==> src/rtl/alu_seq_if.sv <==
// alu_seq_if: operand/opcode request channel and result/flag response channel
// for alu_seq. The master modport is the source/consumer side; the slave
// modport is the ALU.
//
// Handshake semantics (both channels): a transfer happens on a rising clock
// edge where valid && ready are both 1. A source raising valid keeps its
// payload stable until that transfer. ready may be asserted independently of
// valid. Neither ready depends combinationally on the valid it pairs with.
interface alu_seq_if #(
    parameter int WIDTH = 8
);
    logic             in_valid;
    logic             in_ready;
    logic [3:0]       op;
    logic [WIDTH-1:0] a;
    logic [WIDTH-1:0] b;
    logic             out_valid;
    logic             out_ready;
    logic [WIDTH-1:0] res;
    logic             carry;
    logic             overflow;
    logic             zero;
    logic             negative;
    logic             err;

    modport master (
        output in_valid, op, a, b, out_ready,
        input  in_ready, out_valid, res, carry, overflow, zero, negative, err
    );

    modport slave (
        input  in_valid, op, a, b, out_ready,
        output in_ready, out_valid, res, carry, overflow, zero, negative, err
    );
endinterface

==> src/rtl/alu_seq.sv <==
// alu_seq: registered WIDTH-bit ALU with valid/ready on request and result.
// Single-cycle ops are evaluated from the live bus at acceptance and the
// registered result appears one cycle later. With ALU_SEQ_MUL_EN defined,
// opcode 12 runs a WIDTH-iteration shift-add multiplier in the EXEC state;
// without it, opcode 12 is treated as an illegal opcode.
// state_dbg exposes the FSM state: 0 = IDLE, 1 = DONE, 2 = EXEC.
module alu_seq #(
    parameter int WIDTH = 8
) (
    input  logic       clk,
    input  logic       rst_n,
    alu_seq_if.slave   bus,
    output logic [1:0] state_dbg
);
    localparam int SHW = $clog2(WIDTH);

    typedef enum logic [1:0] {
        IDLE = 2'd0,
        DONE = 2'd1,
        EXEC = 2'd2
    } state_t;

    state_t state, state_nxt;

    logic [WIDTH-1:0] res_q;
    logic             carry_q, overflow_q, zero_q, negative_q, err_q;

    // Combinational evaluation of the single-cycle ops on the live request.
    logic [WIDTH-1:0] alu_res;
    logic             alu_carry, alu_overflow, alu_err, is_mul;
    logic [WIDTH:0]   sum_add, sum_sub;
    logic [SHW-1:0]   shamt;

`ifdef ALU_SEQ_MUL_EN
    logic [WIDTH-1:0]   mcand;
    logic [2*WIDTH-1:0] prod, prod_nxt;
    logic [SHW-1:0]     cnt;
    logic [WIDTH:0]     upper_sum;
    logic               last_iter;
`endif

    assign shamt = bus.b[SHW-1:0];

    // Opcode decode and single-cycle result/flag evaluation.
    always_comb begin
        alu_res      = '0;
        alu_carry    = 1'b0;
        alu_overflow = 1'b0;
        alu_err      = 1'b0;
        is_mul       = 1'b0;
        sum_add      = {1'b0, bus.a} + {1'b0, bus.b};
        sum_sub      = {1'b0, bus.a} + {1'b0, ~bus.b} + (WIDTH+1)'(1);
        case (bus.op)
            4'd0: begin
                alu_res      = sum_add[WIDTH-1:0];
                alu_carry    = sum_add[WIDTH];
                alu_overflow = (bus.a[WIDTH-1] == bus.b[WIDTH-1]) &&
                               (sum_add[WIDTH-1] != bus.a[WIDTH-1]);
            end
            4'd1: begin
                alu_res      = sum_sub[WIDTH-1:0];
                alu_carry    = sum_sub[WIDTH];
                alu_overflow = (bus.a[WIDTH-1] != bus.b[WIDTH-1]) &&
                               (sum_sub[WIDTH-1] != bus.a[WIDTH-1]);
            end
            4'd2:  alu_res = ~bus.a;
            4'd3:  alu_res = bus.a & bus.b;
            4'd4:  alu_res = bus.a | bus.b;
            4'd5:  alu_res = bus.a ^ bus.b;
            4'd6:  alu_res = {{(WIDTH-1){1'b0}}, ($signed(bus.a) < $signed(bus.b))};
            4'd7:  alu_res = {{(WIDTH-1){1'b0}}, (bus.a == bus.b)};
            4'd8:  alu_res = {{(WIDTH-1){1'b0}}, (bus.a < bus.b)};
            4'd9:  alu_res = bus.a << shamt;
            4'd10: alu_res = bus.a >> shamt;
            4'd11: alu_res = $signed(bus.a) >>> shamt;
`ifdef ALU_SEQ_MUL_EN
            4'd12: is_mul = 1'b1;
`endif
            default: alu_err = 1'b1;
        endcase
    end

`ifdef ALU_SEQ_MUL_EN
    // One shift-add step: conditionally add the multiplicand into the upper
    // half, then shift the whole product right by one.
    always_comb begin
        upper_sum = {1'b0, prod[2*WIDTH-1:WIDTH]} +
                    (prod[0] ? {1'b0, mcand} : {(WIDTH+1){1'b0}});
        prod_nxt  = {upper_sum, prod[WIDTH-1:1]};
        last_iter = (cnt == SHW'(WIDTH-1));
    end
`endif

    // FSM state register.
    always_ff @(posedge clk or negedge rst_n) begin
        if (!rst_n) state <= IDLE;
        else        state <= state_nxt;
    end

    // Next-state logic and handshake outputs.
    always_comb begin
        state_nxt     = state;
        bus.in_ready  = 1'b0;
        bus.out_valid = 1'b0;
        case (state)
            IDLE: begin
                bus.in_ready = rst_n;
                if (bus.in_valid) state_nxt = is_mul ? EXEC : DONE;
            end
`ifdef ALU_SEQ_MUL_EN
            EXEC: begin
                if (last_iter) state_nxt = DONE;
            end
`endif
            DONE: begin
                bus.out_valid = 1'b1;
                if (bus.out_ready) state_nxt = IDLE;
            end
            default: state_nxt = IDLE;
        endcase
    end

    // Result/flag registers and multiplier datapath; held while in DONE.
    always_ff @(posedge clk or negedge rst_n) begin
        if (!rst_n) begin
            res_q      <= '0;
            carry_q    <= 1'b0;
            overflow_q <= 1'b0;
            zero_q     <= 1'b0;
            negative_q <= 1'b0;
            err_q      <= 1'b0;
`ifdef ALU_SEQ_MUL_EN
            mcand      <= '0;
            prod       <= '0;
            cnt        <= '0;
`endif
        end else begin
            case (state)
                IDLE: begin
                    if (bus.in_valid) begin
`ifdef ALU_SEQ_MUL_EN
                        if (is_mul) begin
                            mcand <= bus.a;
                            prod  <= {{WIDTH{1'b0}}, bus.b};
                            cnt   <= '0;
                        end else begin
`else
                        begin
`endif
                            res_q      <= alu_res;
                            carry_q    <= alu_carry;
                            overflow_q <= alu_overflow;
                            zero_q     <= (alu_res == '0);
                            negative_q <= alu_res[WIDTH-1];
                            err_q      <= alu_err;
                        end
                    end
                end
`ifdef ALU_SEQ_MUL_EN
                EXEC: begin
                    prod <= prod_nxt;
                    cnt  <= cnt + SHW'(1);
                    if (last_iter) begin
                        res_q      <= prod_nxt[WIDTH-1:0];
                        carry_q    <= |prod_nxt[2*WIDTH-1:WIDTH];
                        overflow_q <= 1'b0;
                        zero_q     <= (prod_nxt[WIDTH-1:0] == '0);
                        negative_q <= prod_nxt[WIDTH-1];
                        err_q      <= 1'b0;
                    end
                end
`endif
                default: ;
            endcase
        end
    end

    assign bus.res      = res_q;
    assign bus.carry    = carry_q;
    assign bus.overflow = overflow_q;
    assign bus.zero     = zero_q;
    assign bus.negative = negative_q;
    assign bus.err      = err_q;
    assign state_dbg    = state;
endmodule
==> src/flat_wrapper.sv <==
// flat-port wrapper written by rule: the top's interface ports become plain ports
module alu_seq_flat 
#(
    parameter int WIDTH = 8
)
  (clk, rst_n, state_dbg, bus_in_valid, bus_op, bus_a, bus_b, bus_out_ready, bus_in_ready, bus_out_valid, bus_res, bus_carry, bus_overflow, bus_zero, bus_negative, bus_err);
  alu_seq_if #(.WIDTH(WIDTH)) bus_i ();
  input  logic clk;
  input  logic rst_n;
  output logic [1:0] state_dbg;
  input wire logic [$bits(bus_i.in_valid)-1:0] bus_in_valid;
  input wire logic [$bits(bus_i.op)-1:0] bus_op;
  input wire logic [$bits(bus_i.a)-1:0] bus_a;
  input wire logic [$bits(bus_i.b)-1:0] bus_b;
  input wire logic [$bits(bus_i.out_ready)-1:0] bus_out_ready;
  output wire logic [$bits(bus_i.in_ready)-1:0] bus_in_ready;
  output wire logic [$bits(bus_i.out_valid)-1:0] bus_out_valid;
  output wire logic [$bits(bus_i.res)-1:0] bus_res;
  output wire logic [$bits(bus_i.carry)-1:0] bus_carry;
  output wire logic [$bits(bus_i.overflow)-1:0] bus_overflow;
  output wire logic [$bits(bus_i.zero)-1:0] bus_zero;
  output wire logic [$bits(bus_i.negative)-1:0] bus_negative;
  output wire logic [$bits(bus_i.err)-1:0] bus_err;
  assign bus_i.in_valid = bus_in_valid;
  assign bus_i.op = bus_op;
  assign bus_i.a = bus_a;
  assign bus_i.b = bus_b;
  assign bus_i.out_ready = bus_out_ready;
  assign bus_in_ready = bus_i.in_ready;
  assign bus_out_valid = bus_i.out_valid;
  assign bus_res = bus_i.res;
  assign bus_carry = bus_i.carry;
  assign bus_overflow = bus_i.overflow;
  assign bus_zero = bus_i.zero;
  assign bus_negative = bus_i.negative;
  assign bus_err = bus_i.err;
  alu_seq #(.WIDTH(WIDTH)) u_core (.clk(clk), .rst_n(rst_n), .bus(bus_i), .state_dbg(state_dbg));
endmodule
==> config.mk <==
export PLATFORM = ihp-sg13g2
export DESIGN_NAME = alu_seq_flat
export DESIGN_NICKNAME = d
export VERILOG_FILES = /design/src/rtl/alu_seq_if.sv /design/src/rtl/alu_seq.sv /design/src/flat_wrapper.sv
export SDC_FILE = /design/constraint.sdc
export NUM_CORES = 1
export LEC_CHECK = 0
export BUFFER_PORTS_ARGS = -buffer_cell sg13g2_buf_2
export CORE_UTILIZATION = 37
export CTS_BUF_LIST = sg13g2_buf_8 sg13g2_buf_16
export DETAILED_ROUTE_END_ITERATION = 6
export HOLD_SLACK_MARGIN = 0.03
export PLACE_DENSITY = 0.58
export SLEW_MARGIN = 0
export SYNTH_ARGS = -nofsm -noshare
export SYNTH_HDL_FRONTEND = slang
export SYNTH_SLANG_ARGS = --single-unit
==> constraint.sdc <==
create_clock -name clk -period 1.7 [get_ports clk]
set_clock_uncertainty 0.1 [all_clocks]
set_input_delay 0.34 -clock clk [delete_from_list [all_inputs] [get_ports clk]]
set_output_delay 0.34 -clock clk [all_outputs]
set_load 0.01 [all_outputs]
### Word level (Yosys, flattened, before mapping)

Index checks and enable logic that the tools add are counted.

* input bits: 24
* output and inout bits: 17
* logic and storage cells: 56
* register bits after elaboration: 15

* eq/ne operators: 19
* bitwise operators: 5
* $lt $le $gt $ge: 2
* mux-type cells: 9
* reduce and logical (&&, ||, !) cells: 8
* shifts and indexed selects: 3
* add/subtract/negate cells: 3

Operators by type and width (count)
* case mux 8 bit (12 select lines): 1
* adder 8 x 8 -> 9 bit: 2
* == test 4 x 3 -> 1 bit, second input constant: 4
* == test 4 bit, second input constant: 4
* < comparator 8 bit: 2
* inverter 8 bit: 2
* OR reduction 12 bit: 1
* adder 9 x 1 -> 9 bit, second input constant: 1
* bitwise AND 8 bit: 1
* == test 4 x 2 -> 1 bit, second input constant: 2
* == test 8 bit: 1
* logical NOT 8 bit: 1
* bitwise OR 8 bit: 1
* left shift 8 x 3 -> 8 bit: 1
* >> shifter 8 x 3 -> 8 bit: 1
* >>> shifter 8 x 3 -> 8 bit: 1
* bitwise XOR 8 bit: 1
* == test 4 x 1 -> 1 bit, second input constant: 1
* logical NOT 4 bit: 1
* 2-to-1 mux 2 bit: 2
* != test 2 bit, second input constant: 2
* case mux 1 bit (2 select lines): 2
* case mux 2 bit (2 select lines): 1
* AND reduction 2 bit: 2
* other kinds (6): 11

### Depth between registers and ports, before layout

Gate-level depths: netlist (run 1).

* depth after elaboration: 6
* depth in mapped cells: 11
* gate-level depth less buffers: 9

### Worst setup path after synthesis (run 1)

OpenSTA, ideal clock, no wires.

* path type: input to register
* from: input bus_b[0]
* to: register u_core.zero_q, in the netlist u_core.bus.zero
* buffers on the path: 2
* cell stages on the path: 11
* data arrival time: 1.528 ns
* library setup time: 0.128 ns
* setup slack: -0.056 ns
* data required time: 1.472 ns
* cell sequence: buf_8 > buf_16 > mux2_1 > mux2_1 > a22oi_1 > nand2_1 > a221oi_1 > nand4_1 > nor4_2 > nand4_1 > o21ai_1

* word-level cells in the longest chain between the ends: 5
* elaborated cells between the ends (all ways): 15
* classes of those cells: add/sub: 3; order compare: 2; eq/ne: 1; shift: 3; mux: 1; bitwise: 4; reduce/logical: 1

Ends and longest elaborated chain
* start, declared: RTL line flat_wrapper.sv:14 `input wire logic [$bits(bus_i.b)-1:0] bus_b;`
* inverter 8 bit: RTL line alu_seq.sv:52 `sum_sub = {1'b0, bus.a} + {1'b0, ~bus.b} + (WIDTH+1)'(1);`
* adder 8 x 8 -> 9 bit: RTL line alu_seq.sv:52
* adder 9 x 1 -> 9 bit: RTL line alu_seq.sv:52
* case mux 8 bit (12 select lines) *: RTL line alu_seq.sv:53 `case (bus.op)`
* logical NOT 8 bit *: RTL line alu_seq.sv:153 `zero_q <= (alu_res == '0);`
* end signal, assigned: RTL line alu_seq.sv:153
* end, declared: RTL line alu_seq.sv:26 `logic carry_q, overflow_q, zero_q, negative_q, err_q;`

Every way passes the cells marked *; elsewhere a longest branch is shown, timed or not.
A chain may end at the register's enable or synchronous reset.

### Final worst setup path (run 1)

Same ends and word-level chain as after synthesis.

==> results of run 1 <==
[layer usage]
| metal | share of wire, % | up-vias | GRT usage (%) | wire length [µm] |
|---|---|---|---|---|
| Metal1 | - | 1741 | - | - |
| Metal2 | 51 | 1527 | 20.2 | 6300 |
| Metal3 | 45 | 98 | 12.4 | 5510 |
| Metal4 | 4.4 | 0 | 0 | 545 |
| Metal5 | 0 | - | 0 | 0 |
[timing repair]
action | 4_1_cts | 5_1_grt
setup buffers | 16 | 4
pin swaps | 21 | 16
resized for setup | 21 | 8
endpoints found under the setup margin | 7 | 9
[cell type report]
class / count / area [µm²]
repair buffers: 222 / 2000
clock inverters: 1 / 5.44
multi-input cells: 320 / 3330
tie cells: 1 / 7.26
clock buffers: 3 / 70.8
fillers: 736 / 5450
inverters: 15 / 88.9
flip-flops and latches: 13 / 637
[power by group]
part           total (mW)  internal [mW]  switching, mW
Sequential          0.501          0.485         0.0168
Clock               0.199          0.132         0.0674
Combinational       0.589          0.290          0.300
Total                1.29          0.906          0.384
[state kept, by name (all words and copies together) (netlist names)]
| name | flops |
|---|---|
| u_core.bus.carry | 1 |
| u_core.bus.err | 1 |
| u_core.bus.overflow | 1 |
| u_core.bus.res | 8 |
| u_core.bus.zero | 1 |
| u_core.state_dbg | 1 |
[cells by family (layout without fill, tap and decap cells)]
logic type / count (synthesis) / in the layout / synth area share (%)
xor+xnor: 10 / 10 / 3.25
mux: 24 / 24 / 9.75
other cells: 1 / 1 / 0.162
flops: 13 / 13 / 14.3
compound gates: 97 / 97 / 22.0
buf+inv: 59 / 241 / 12.8
simple gates: 189 / 189 / 37.8
[worst min-delay path, stage by stage, from the launching register on]
cell and delay, ps:
sg13g2_dfrbpq_1 170, sg13g2_nand2_1 30, sg13g2_o21ai_1 40
[path summary, 6_finish.rpt]
path	start	endpoint	cells after the start
hold / removal	u_core.bus.res[4]	u_core.bus.res[4]	2
setup / recovery	bus_b[0]	u_core.bus.zero	12
max in group asynchronous	rst_n	u_core.bus.res[5]	2
hold reg to reg	u_core.bus.res[4]	u_core.bus.res[4]	2
setup reg to reg	u_core.state_dbg[0]	u_core.bus.zero	8
min in group asynchronous	rst_n	u_core.bus.res[1]	1
[cells in the final DEF, fill, tap and decap left out, types with 12 or more instances in the layout]
master | synthesis | final
sg13g2_buf_1 | 14 | 149
sg13g2_buf_2 | 18 | 54
sg13g2_nand2_1 | 50 | 49
sg13g2_o21ai_1 | 37 | 37
sg13g2_nor2_1 | 32 | 30
sg13g2_a21oi_1 | 31 | 25
sg13g2_mux2_1 | 24 | 24
sg13g2_nand3_1 | 19 | 19
sg13g2_inv_1 | 14 | 14
sg13g2_nand2b_1 | 14 | 14
sg13g2_and2_1 | 14 | 14
sg13g2_buf_8 | 2 | 13
sg13g2_dfrbpq_1 | 13 | 13
sg13g2_nor2b_1 | 13 | 12
sg13g2_nor3_1 | 14 | 12
==> out/qor.log, run 1 <==
[power] final total power 1.29 mW
[detailed_routing] detail-routed net length per standard cell 21.5 µm
[sta] hold slack final 177 ps
[worst_setup_path] critical path startpoint category input port
[global_route] pin count of the biggest net entering global routing 9
[worst_setup_path] worst setup path category in2reg
[cts] clock transition time at the flip-flop clock pins of the worst setup and hold paths 30 ps
[sta] Setup TNS -280 ps
[worst_setup_path] worst endpoint required time 1600 ps
[yosys] number of synthesized register bits 13
[cts] TritonCTS clock tree done
[place] setup slack after placement -264 ps
[finish] antenna fix cells 0
[sta] number of failing setup endpoints in the final timing report 5
[floorplan] die area 21,000 µm²
[sta] Pins Over Slew Limit 0
[worst_setup_path] Worst Path Arrival 1690 ps
[place] placed cell count 551
[sta] Peak Freq 0.557 GHz
[cts] Clock Latency Late Sink 130 ps
[worst_setup_path] list of cells traversed by the critical path buf_16 > buf_16 > mux2_1 > buf_1 > and4_1 > a21o_1 > mux2_1 > a221oi_1 > nand2_1 > nor4_2 > nand4_1 > o21ai_1
[yosys] dominant cell by count in the synthesized netlist sg13g2_nand2_1
[yosys] predominant post-synthesis flop cell sg13g2_dfrbpq_1
[detailed_routing] post-detailed-route DRC marker count 0
[worst_setup_path] slowest stage cell, crit path sg13g2_mux2_1
[floorplan] Row Count 28
[detailed_routing] antenna violation net count after detailed routing 0
[global_route] Tot GR Track Use 7.93%
[yosys] largest area contributor in the netlist sg13g2_dfrbpq_1
[global_route] first-pass GRT wire length 20,100 µm
[run_status] run status finished, violations left
[cts] CTS buffer count 3
[worst_setup_path] register-to-register setup slack 370 ps
[floorplan] number of tap cells inserted 0
[cts] clock buffer depth 2
[sta] Final Hold Vio Count 0
[power] total power density per cell area 210 nW/µm²
[worst_setup_path] Critical Path End Type flop
[cts] H-tree depth 1
[place] input/output buffers 39
[run_status] violations in the final reports negative setup slack
[floorplan] die width 145 µm
[job] maximum capacitance violations 0
[yosys] proportion of netlist area held by the largest area contributor 14.3%
[place] total placed instance area 5690 µm²
[sta] final worst path period need 1800 ps
[worst_setup_path] top cell family by delay on the critical path simple AND/OR/NAND/NOR gates
[finish] final core utilization 53.0%
[cts] Post-CTS Hold Fix Bufs 0
[floorplan] die boundary height 145 µm
[yosys] Post-Syn Nets 417
[floorplan] boundary pin count 41
[power] leakage power summed over all cells 369 nW
[yosys] share of synthesized area occupied by flip-flops and latches 14.3%
[finish] cell area after layout 6130 µm²
[floorplan] Starting Density 38.6%
[global_route] via count of the first global-routing pass 3,350
[detailed_routing] final routed wirelength across all metal layers 12,300 µm
[yosys] largest cells by area after synthesis sg13g2_dfrbpq_1 (14%), sg13g2_mux2_1 (9.7%), sg13g2_nand2_1 (8.1%)
[detailed_routing] 1st-pass router iterations 5
[yosys] total number of yosys warnings 1
[cts] root buffer cell sg13g2_buf_8
[hold_path] Hold Path Class reg2reg
[finish] final-stage net count 600
[global_route] initial antenna violation count 0
[power] Worst VDD drop 3690 µV
[finish] fraction of layout instances using a drive strength above 1 16.5%
[floorplan] area of the placeable core 11,600 µm²
[global_route] total grt overflow 0
[finish] post-route non-filler standard cell count 575
[yosys] Distinct cells, synth 35
[sta] actual slew at the worst max-slew pin 236 ps
[detailed_routing] total via count after detailed routing 3,366
[worst_setup_path] delay of the slowest cell on the worst path 160 ps
[yosys] top cells by instance count after synthesis sg13g2_nand2_1 (50), sg13g2_o21ai_1 (37), sg13g2_nor2_1 (32)
[finish] post-synthesis to final-layout area growth 37.3%
[sta] period utilization 106%
[detailed_routing] detailed router's first-iteration violation count 169
[yosys] cell area after technology mapping 4470 µm²
[sta] Max transition margin 90.6%
[yosys] mean post-synth cell area 11.4 µm²
[yosys] number of cells produced by synthesis 393
[sta] min setup slack post-route -95.1 ps
[sta] unrepaired setup endpoints after global routing true
[worst_setup_path] CP bufs+invs 3
[place] HPWL Detailed 10,500 µm
[sta] max-fanout violation count 0
[worst_setup_path] CP Max Fanout 7
[cts] clock sink count 13
[place] final weighted congestion of routability-driven global placement 0.497
[detailed_routing] vias per std cell 5.85
No activity file was read; power rests on OpenSTA's default activity.
==> run 2, diff against run 1 <==
BUFFER_PORTS_ARGS = default   (was -buffer_cell sg13g2_buf_2)
DONT_BUFFER_PORTS = 1   (was default)
PLACE_DENSITY = 0.53   (was 0.58)
==> out/qor.log, run 2 (same netlist as run 1, synthesis figures left out) <==
[finish] post-synthesis to final-layout area growth 2.07% [was 37.3%]
[sta] period utilization 98.0% [was 106%]
[finish] cell area after layout 4560 µm² [was 6130 µm²]
[cts] root buffer cell sg13g2_buf_8 [unchanged]
[global_route] pin count of the biggest net entering global routing 33 [was 9]
[worst_setup_path] worst setup path category in2reg [unchanged]
[detailed_routing] sum of routed wire segments on Metal2 5160 µm [was 6300 µm]
[sta] max-fanout violation count 0 [unchanged]
[finish] commonest non-fill, non-tap cell in the layout sg13g2_buf_1 [unchanged]
[worst_setup_path] Worst Path Arrival 1560 ps [was 1690 ps]
[detailed_routing] 1st-pass router iterations 4 [was 5]
[worst_setup_path] CP bufs+invs 1 [was 3]
[global_route] total grt overflow 0 [unchanged]
[sta] Final Hold Vio Count 0 [unchanged]
[sta] actual slew at the worst max-slew pin 302 ps [was 236 ps]
[run_status] run status completed [was finished, violations left]
[worst_setup_path] list of cells traversed by the critical path a21o_1 > and2_1 > a221oi_1 > a21oi_2 > nor2_1 > buf_1 > or4_1 > and3_1 > nand3_1 > o21ai_1 [was buf_16 > buf_16 > mux2_1 > buf_1 > and4_1 > a21o_1 > mux2_1 > a221oi_1 > nand2_1 > nor4_2 > nand4_1 > o21ai_1]
[floorplan] die width 145 µm [unchanged]
[place] final weighted congestion of routability-driven global placement 0.498 [was 0.497]
[sta] number of failing setup endpoints in the final timing report 0 [was 5]
[detailed_routing] final routed wirelength across all metal layers 10,500 µm [was 12,300 µm]
[place] total placed instance area 4410 µm² [was 5690 µm²]
[sta] Setup TNS 0 ps [was -280 ps]
[power] total power density per cell area 233 nW/µm² [was 210 nW/µm²]
[sta] Pins Over Slew Limit 0 [unchanged]
[cts] clock buffer depth 2 [unchanged]
[hold_path] number of stages on the worst hold path 1 [was 2]
[global_route] via count of the first global-routing pass 2,630 [was 3,350]
[hold_path] Hold Startpoint bus_out_ready [was u_core.bus.res[4]]
[global_route] first-pass GRT wire length 16,700 µm [was 20,100 µm]
[detailed_routing] detail-routed net length per standard cell 25.7 µm [was 21.5 µm]
[floorplan] die boundary height 145 µm [unchanged]
[finish] commonest cells after routing, fill and taps aside sg13g2_buf_1 (51), sg13g2_nand2_1 (49), sg13g2_o21ai_1 (37) [was sg13g2_buf_1 (149), sg13g2_buf_2 (54), sg13g2_nand2_1 (49)]
[worst_setup_path] worst endpoint required time 1600 ps [about the same]
[detailed_routing] antenna violation net count after detailed routing 0 [unchanged]
[worst_setup_path] critical path startpoint category input port [unchanged]
[floorplan] number of tap cells inserted 0 [unchanged]
[job] maximum capacitance violations 0 [unchanged]
[cts] Post-CTS Hold Fix Bufs 0 [unchanged]
[sta] final worst path period need 1670 ps [was 1800 ps]
[worst_setup_path] top cell family by delay on the critical path compound AO/OA/AOI/OAI gates [was simple AND/OR/NAND/NOR gates]
[hold_path] WHS Endpoint u_core.state_dbg[0] [was u_core.bus.res[4]]
[floorplan] Row Count 28 [unchanged]
[sta] unrepaired setup endpoints after global routing true [unchanged]
[cts] TritonCTS clock tree done [unchanged]
[worst_setup_path] CP Max Fanout 11 [was 7]
[finish] fraction of layout instances using a drive strength above 1 5.84% [was 16.5%]
[cts] clock sink count 13 [unchanged]
[cts] Clock Latency Late Sink 130 ps [about the same]
[detailed_routing] post-detailed-route DRC marker count 0 [unchanged]
[finish] final-stage net count 436 [was 600]
[global_route] initial antenna violation count 0 [unchanged]
[hold_path] Hold Path Class in2reg [was reg2reg]
[worst_setup_path] register-to-register setup slack 330 ps [was 370 ps]
[worst_setup_path] Critical Path End Type flop [unchanged]
[cts] clock transition time at the flip-flop clock pins of the worst setup and hold paths 30 ps [about the same]
[floorplan] area of the placeable core 11,600 µm² [unchanged]
[global_route] Tot GR Track Use 6.71% [was 7.93%]
[finish] antenna fix cells 0 [unchanged]
[place] input/output buffers 0 [was 39]
[sta] Max transition margin 88.0% [was 90.6%]
[worst_setup_path] startpoint of the most critical register-to-register path u_core.state_dbg[0] [unchanged]
[floorplan] die area 21,000 µm² [unchanged]
[power] Worst VDD drop 3200 µV [was 3690 µV]
[detailed_routing] total via count after detailed routing 2,695 [was 3,366]
[power] leakage power summed over all cells 448 nW [was 369 nW]
[floorplan] boundary pin count 41 [unchanged]
[floorplan] Starting Density 38.6% [unchanged]
[detailed_routing] Metal3 routed wirelength 5130 µm [was 5510 µm]
[sta] Peak Freq 0.600 GHz [was 0.557 GHz]
[detailed_routing] detailed router's first-iteration violation count 177 [was 169]
[worst_setup_path] delay of the slowest cell on the worst path 280 ps [was 160 ps]
[detailed_routing] vias per std cell 6.56 [was 5.85]
[worst_setup_path] Reg2Reg Capture Point u_core.bus.zero [unchanged]
[finish] number of flip-flops under the largest register name 8 [unchanged]
[detailed_routing] WL Metal4 252 µm [was 545 µm]
[place] HPWL Detailed 8460 µm [was 10,500 µm]
[worst_setup_path] depth of the most critical reg-to-reg path 8 [unchanged]
[worst_setup_path] slowest stage cell, crit path sg13g2_a221oi_1 [was sg13g2_mux2_1]
[cts] H-tree depth 1 [unchanged]
[cts] CTS buffer count 3 [unchanged]
## run 2: worst reg2reg max path: stages (launching register included)
cell and delay [ps]:
sg13g2_dfrbpq_1 230, sg13g2_inv_1 70, sg13g2_nand2_1 90, sg13g2_or2_1 130, sg13g2_a221oi_1 90, sg13g2_nand4_1 180, sg13g2_nor4_2 120, sg13g2_nand4_1 120
sg13g2_o21ai_1 100
## run 2: cell type report
cell class	count	area, µm²
clock buffer	3	70.8
clock inverter	1	5.44
fill	789	7020
inverter	15	83.5
multi-input combinational	320	3300
sequential	13	637
tie	1	7.26
timing repair buffer	58	459
## run 2: layer usage
layer   up-vias  track usage [%]  share of wire, %
Metal4        0           0.0218               2.4
Metal5        -                0                 0
Metal2     1228             15.8                49
Metal3       56             11.5                49
Metal1     1411                -                 -
## run 2: worst max path at each step
stage | from | endpoint | cells after the start
after global routing | bus_b[0] | u_core.bus.zero | 10
after detailed placement | bus_b[0] | u_core.bus.zero | 9
after global placement | bus_b[0] | u_core.bus.zero | 9
final | bus_a[0] | u_core.bus.zero | 10
after CTS | bus_b[0] | u_core.bus.zero | 9
after floorplan | bus_b[0] | u_core.bus.zero | 11
## run 2: repair_timing
action,4_1_cts,5_1_grt
gates resized for setup,0,11
setup buffers,0,3
endpoints found under the setup margin,0,7
## run 2: stage by stage
stage / hold slack [ps] / util, % / setup slack, ps / cells / total power, mW
after detailed placement: 212 / 38.1 / -124 / 404 / 0.852
after global placement: 207 / 38.1 / -139 / 404 / 0.850
final: 185 / 39.4 / 33.5 / 411 / 1.06
after floorplan: 187 / - / 6.39 / 393 / 0.824
after CTS: 183 / 38.8 / 8.73 / 408 / 1.05
after global routing: 193 / 39.4 / -94.7 / 411 / 1.12
## run 2: report_power, final
part           switching (mW)  internal (mW)  total (mW)
clock network          0.0707          0.132       0.203
logic                   0.173          0.163       0.336
registers              0.0379          0.485       0.523
==> run 3, diff against run 2 <==
CELL_PAD_IN_SITES_DETAIL_PLACEMENT = 0   (was default)
CELL_PAD_IN_SITES_GLOBAL_PLACEMENT = 2   (was default)
CORE_UTILIZATION = 35   (was 37)
PLACE_DENSITY = 0.79   (was 0.53)
==> out/qor.log, run 3 (same netlist as run 1, synthesis figures left out) <==
[job] maximum capacitance violations 0 [unchanged]
[finish] fill cell count 854 [was 789]
[detailed_routing] detail-routed net length per standard cell 27.1 µm [was 25.7 µm]
[sta] Max transition margin 87.9% [was 88.0%]
[sta] period utilization 96.6% [was 98.0%]
[sta] Setup TNS 0 ps [unchanged]
[worst_setup_path] critical path startpoint category input port [unchanged]
[floorplan] area of the placeable core 12,300 µm² [was 11,600 µm²]
[detailed_routing] sum of routed wire segments on Metal2 5290 µm [was 5160 µm]
[worst_setup_path] Reg2Reg Capture Point u_core.bus.zero [unchanged]
[worst_setup_path] Worst setup endpoint u_core.bus.zero [unchanged]
[worst_setup_path] worst setup path category in2reg [unchanged]
[detailed_routing] 1st-pass router iterations 4 [unchanged]
[hold_path] Hold Path Class in2reg [unchanged]
[finish] antenna fix cells 0 [unchanged]
[detailed_routing] WL Metal4 338 µm [was 252 µm]
[cts] H-tree depth 1 [unchanged]
[sta] Peak Freq 0.609 GHz [was 0.600 GHz]
[sta] unrepaired setup endpoints after global routing true [unchanged]
[cts] clock sink count 13 [unchanged]
[global_route] Tot GR Track Use 6.91% [was 6.71%]
[finish] commonest cells after routing, fill and taps aside sg13g2_buf_1 (55), sg13g2_nand2_1 (50), sg13g2_o21ai_1 (37) [was sg13g2_buf_1 (51), sg13g2_nand2_1 (49), sg13g2_o21ai_1 (37)]
[floorplan] die width 148 µm [was 145 µm]
[finish] final core utilization 36.5% [was 39.4%]
[sta] Final Hold Vio Count 0 [unchanged]
[place] final weighted congestion of routability-driven global placement 0.493 [was 0.498]
[sta] actual slew at the worst max-slew pin 302 ps [about the same]
[finish] number of flip-flops under the largest register name 8 [unchanged]
[worst_setup_path] startpoint of the most critical register-to-register path u_core.state_dbg[0] [unchanged]
[sta] Pins Over Slew Limit 0 [unchanged]
[detailed_routing] antenna violation net count after detailed routing 0 [unchanged]
[place] HPWL Detailed 8910 µm [was 8460 µm]
[cts] TritonCTS clock tree done [unchanged]
[cts] clock buffer depth 2 [unchanged]
[detailed_routing] Metal3 routed wirelength 5520 µm [was 5130 µm]
[global_route] pin count of the biggest net entering global routing 33 [unchanged]
[worst_setup_path] register-to-register setup slack 330 ps [about the same]
[global_route] total grt overflow 0 [unchanged]
[power] total power density per cell area 235 nW/µm² [was 233 nW/µm²]
[floorplan] Starting Density 36.3% [was 38.6%]
[floorplan] Row Count 29 [was 28]
[worst_setup_path] CP Max Fanout 32 [was 11]
[floorplan] die boundary height 148 µm [was 145 µm]
[detailed_routing] post-detailed-route DRC marker count 0 [unchanged]
[sta] min setup slack post-route 58.6 ps [was 33.5 ps]
[cts] Clock Latency Late Sink 130 ps [about the same]
[global_route] via count of the first global-routing pass 2,643 [was 2,630]
[power] leakage power summed over all cells 497 nW [was 448 nW]
[global_route] initial antenna violation count 0 [unchanged]
[sta] max-fanout violation count 0 [unchanged]
[run_status] run status completed [unchanged]
[worst_setup_path] Worst Path Arrival 1540 ps [was 1560 ps]
[global_route] first-pass GRT wire length 17,600 µm [was 16,700 µm]
[detailed_routing] total via count after detailed routing 2,723 [was 2,695]
[power] Worst VDD drop 5100 µV [was 3200 µV]
[cts] root buffer cell sg13g2_buf_8 [unchanged]
[floorplan] die area 21,900 µm² [was 21,000 µm²]
[finish] post-synthesis to final-layout area growth 0.690% [was 2.07%]
[detailed_routing] final routed wirelength across all metal layers 11,100 µm [was 10,500 µm]
[worst_setup_path] depth of the most critical reg-to-reg path 9 [was 8]
[floorplan] boundary pin count 41 [unchanged]
[detailed_routing] vias per std cell 6.63 [was 6.56]
[detailed_routing] detailed router's first-iteration violation count 189 [was 177]
[place] input/output buffers 0 [unchanged]
[finish] commonest non-fill, non-tap cell in the layout sg13g2_buf_1 [unchanged]
[place] setup slack after placement -118 ps [was -124 ps]
[cts] clock transition time at the flip-flop clock pins of the worst setup and hold paths 30 ps [about the same]
[sta] final worst path period need 1640 ps [was 1670 ps]
[worst_setup_path] worst endpoint required time 1600 ps [about the same]
[floorplan] number of tap cells inserted 0 [unchanged]
[cts] CTS buffer count 3 [unchanged]
[finish] final-stage net count 436 [unchanged]
[sta] number of failing setup endpoints in the final timing report 0 [unchanged]
[finish] fraction of layout instances using a drive strength above 1 3.41% [was 5.84%]
[worst_setup_path] Critical Path End Type flop [unchanged]
[worst_setup_path] first element of the critical path bus_b[0] [was bus_a[0]]
## run 3: area by class of cell
class / count / area [µm²] / share of cell area [%]
clock buffer: 3 / 70.8 / 1.57
clock inverter: 1 / 5.44 / 0.121
inverter: 15 / 83.5 / 1.85
multi-input combinational: 320 / 3270 / 72.7
sequential: 13 / 637 / 14.2
tie: 1 / 7.26 / 0.161
timing repair buffer: 58 / 426 / 9.48
## run 3: how the worst min path moves through the flow
stage / from / end / slack (ps) / cells past startpoint
2_1_floorplan: u_core.bus.zero / u_core.bus.zero / 190 / 2
3_3_place_gp: u_core.bus.res[6] / u_core.bus.res[6] / 210 / 2
3_5_place_dp: u_core.bus.res[6] / u_core.bus.res[6] / 210 / 2
4_1_cts: bus_out_ready / u_core.state_dbg[0] / 190 / 1
5_1_grt: bus_out_ready / u_core.state_dbg[0] / 190 / 1
6_report: bus_out_ready / u_core.state_dbg[0] / 190 / 1
## run 3: what timing repair did
| item | CTS | global route |
|---|---|---|
| hold buffers | 0 | 0 |
| setup endpoints to repair | 0 | 7 |
| gates resized for setup | 0 | 3 |
| setup buffers | 0 | 3 |
## run 3: per-layer routing
| layer | part of all wire, % | vias to the layer above | track usage (%) |
|---|---|---|---|
| Metal1 | - | 1409 | - |
| Metal2 | 47 | 1255 | 16.2 |
| Metal3 | 49 | 59 | 11.9 |
| Metal4 | 3.0 | 0 | 0.0211 |
| Metal5 | 0 | - | 0 |
## run 3: power breakdown
part | switching, mW | internal (mW)
logic | 0.176 | 0.158
clock network | 0.0704 | 0.132
registers | 0.0359 | 0.485
## run 3: per-stage QoR
stage	hold slack (ps)	instances	total power [mW]	area, µm²
after detailed placement	213	404	0.853	4380
final	189	411	1.06	4500
after global routing	191	411	1.13	4500
after global placement	208	404	0.851	4380
after floorplan	187	393	0.824	4470
after CTS	187	408	1.05	4460
## run 3: critical path, cell delays in order
cell             delay [ps]
sg13g2_a21o_1           110
sg13g2_and2_1            80
sg13g2_a221oi_1         210
sg13g2_a21oi_1          130
sg13g2_nor2_1           150
sg13g2_buf_1            110
sg13g2_or4_1             80
sg13g2_and3_1           140
sg13g2_nand3_1          100
sg13g2_o21ai_1           90
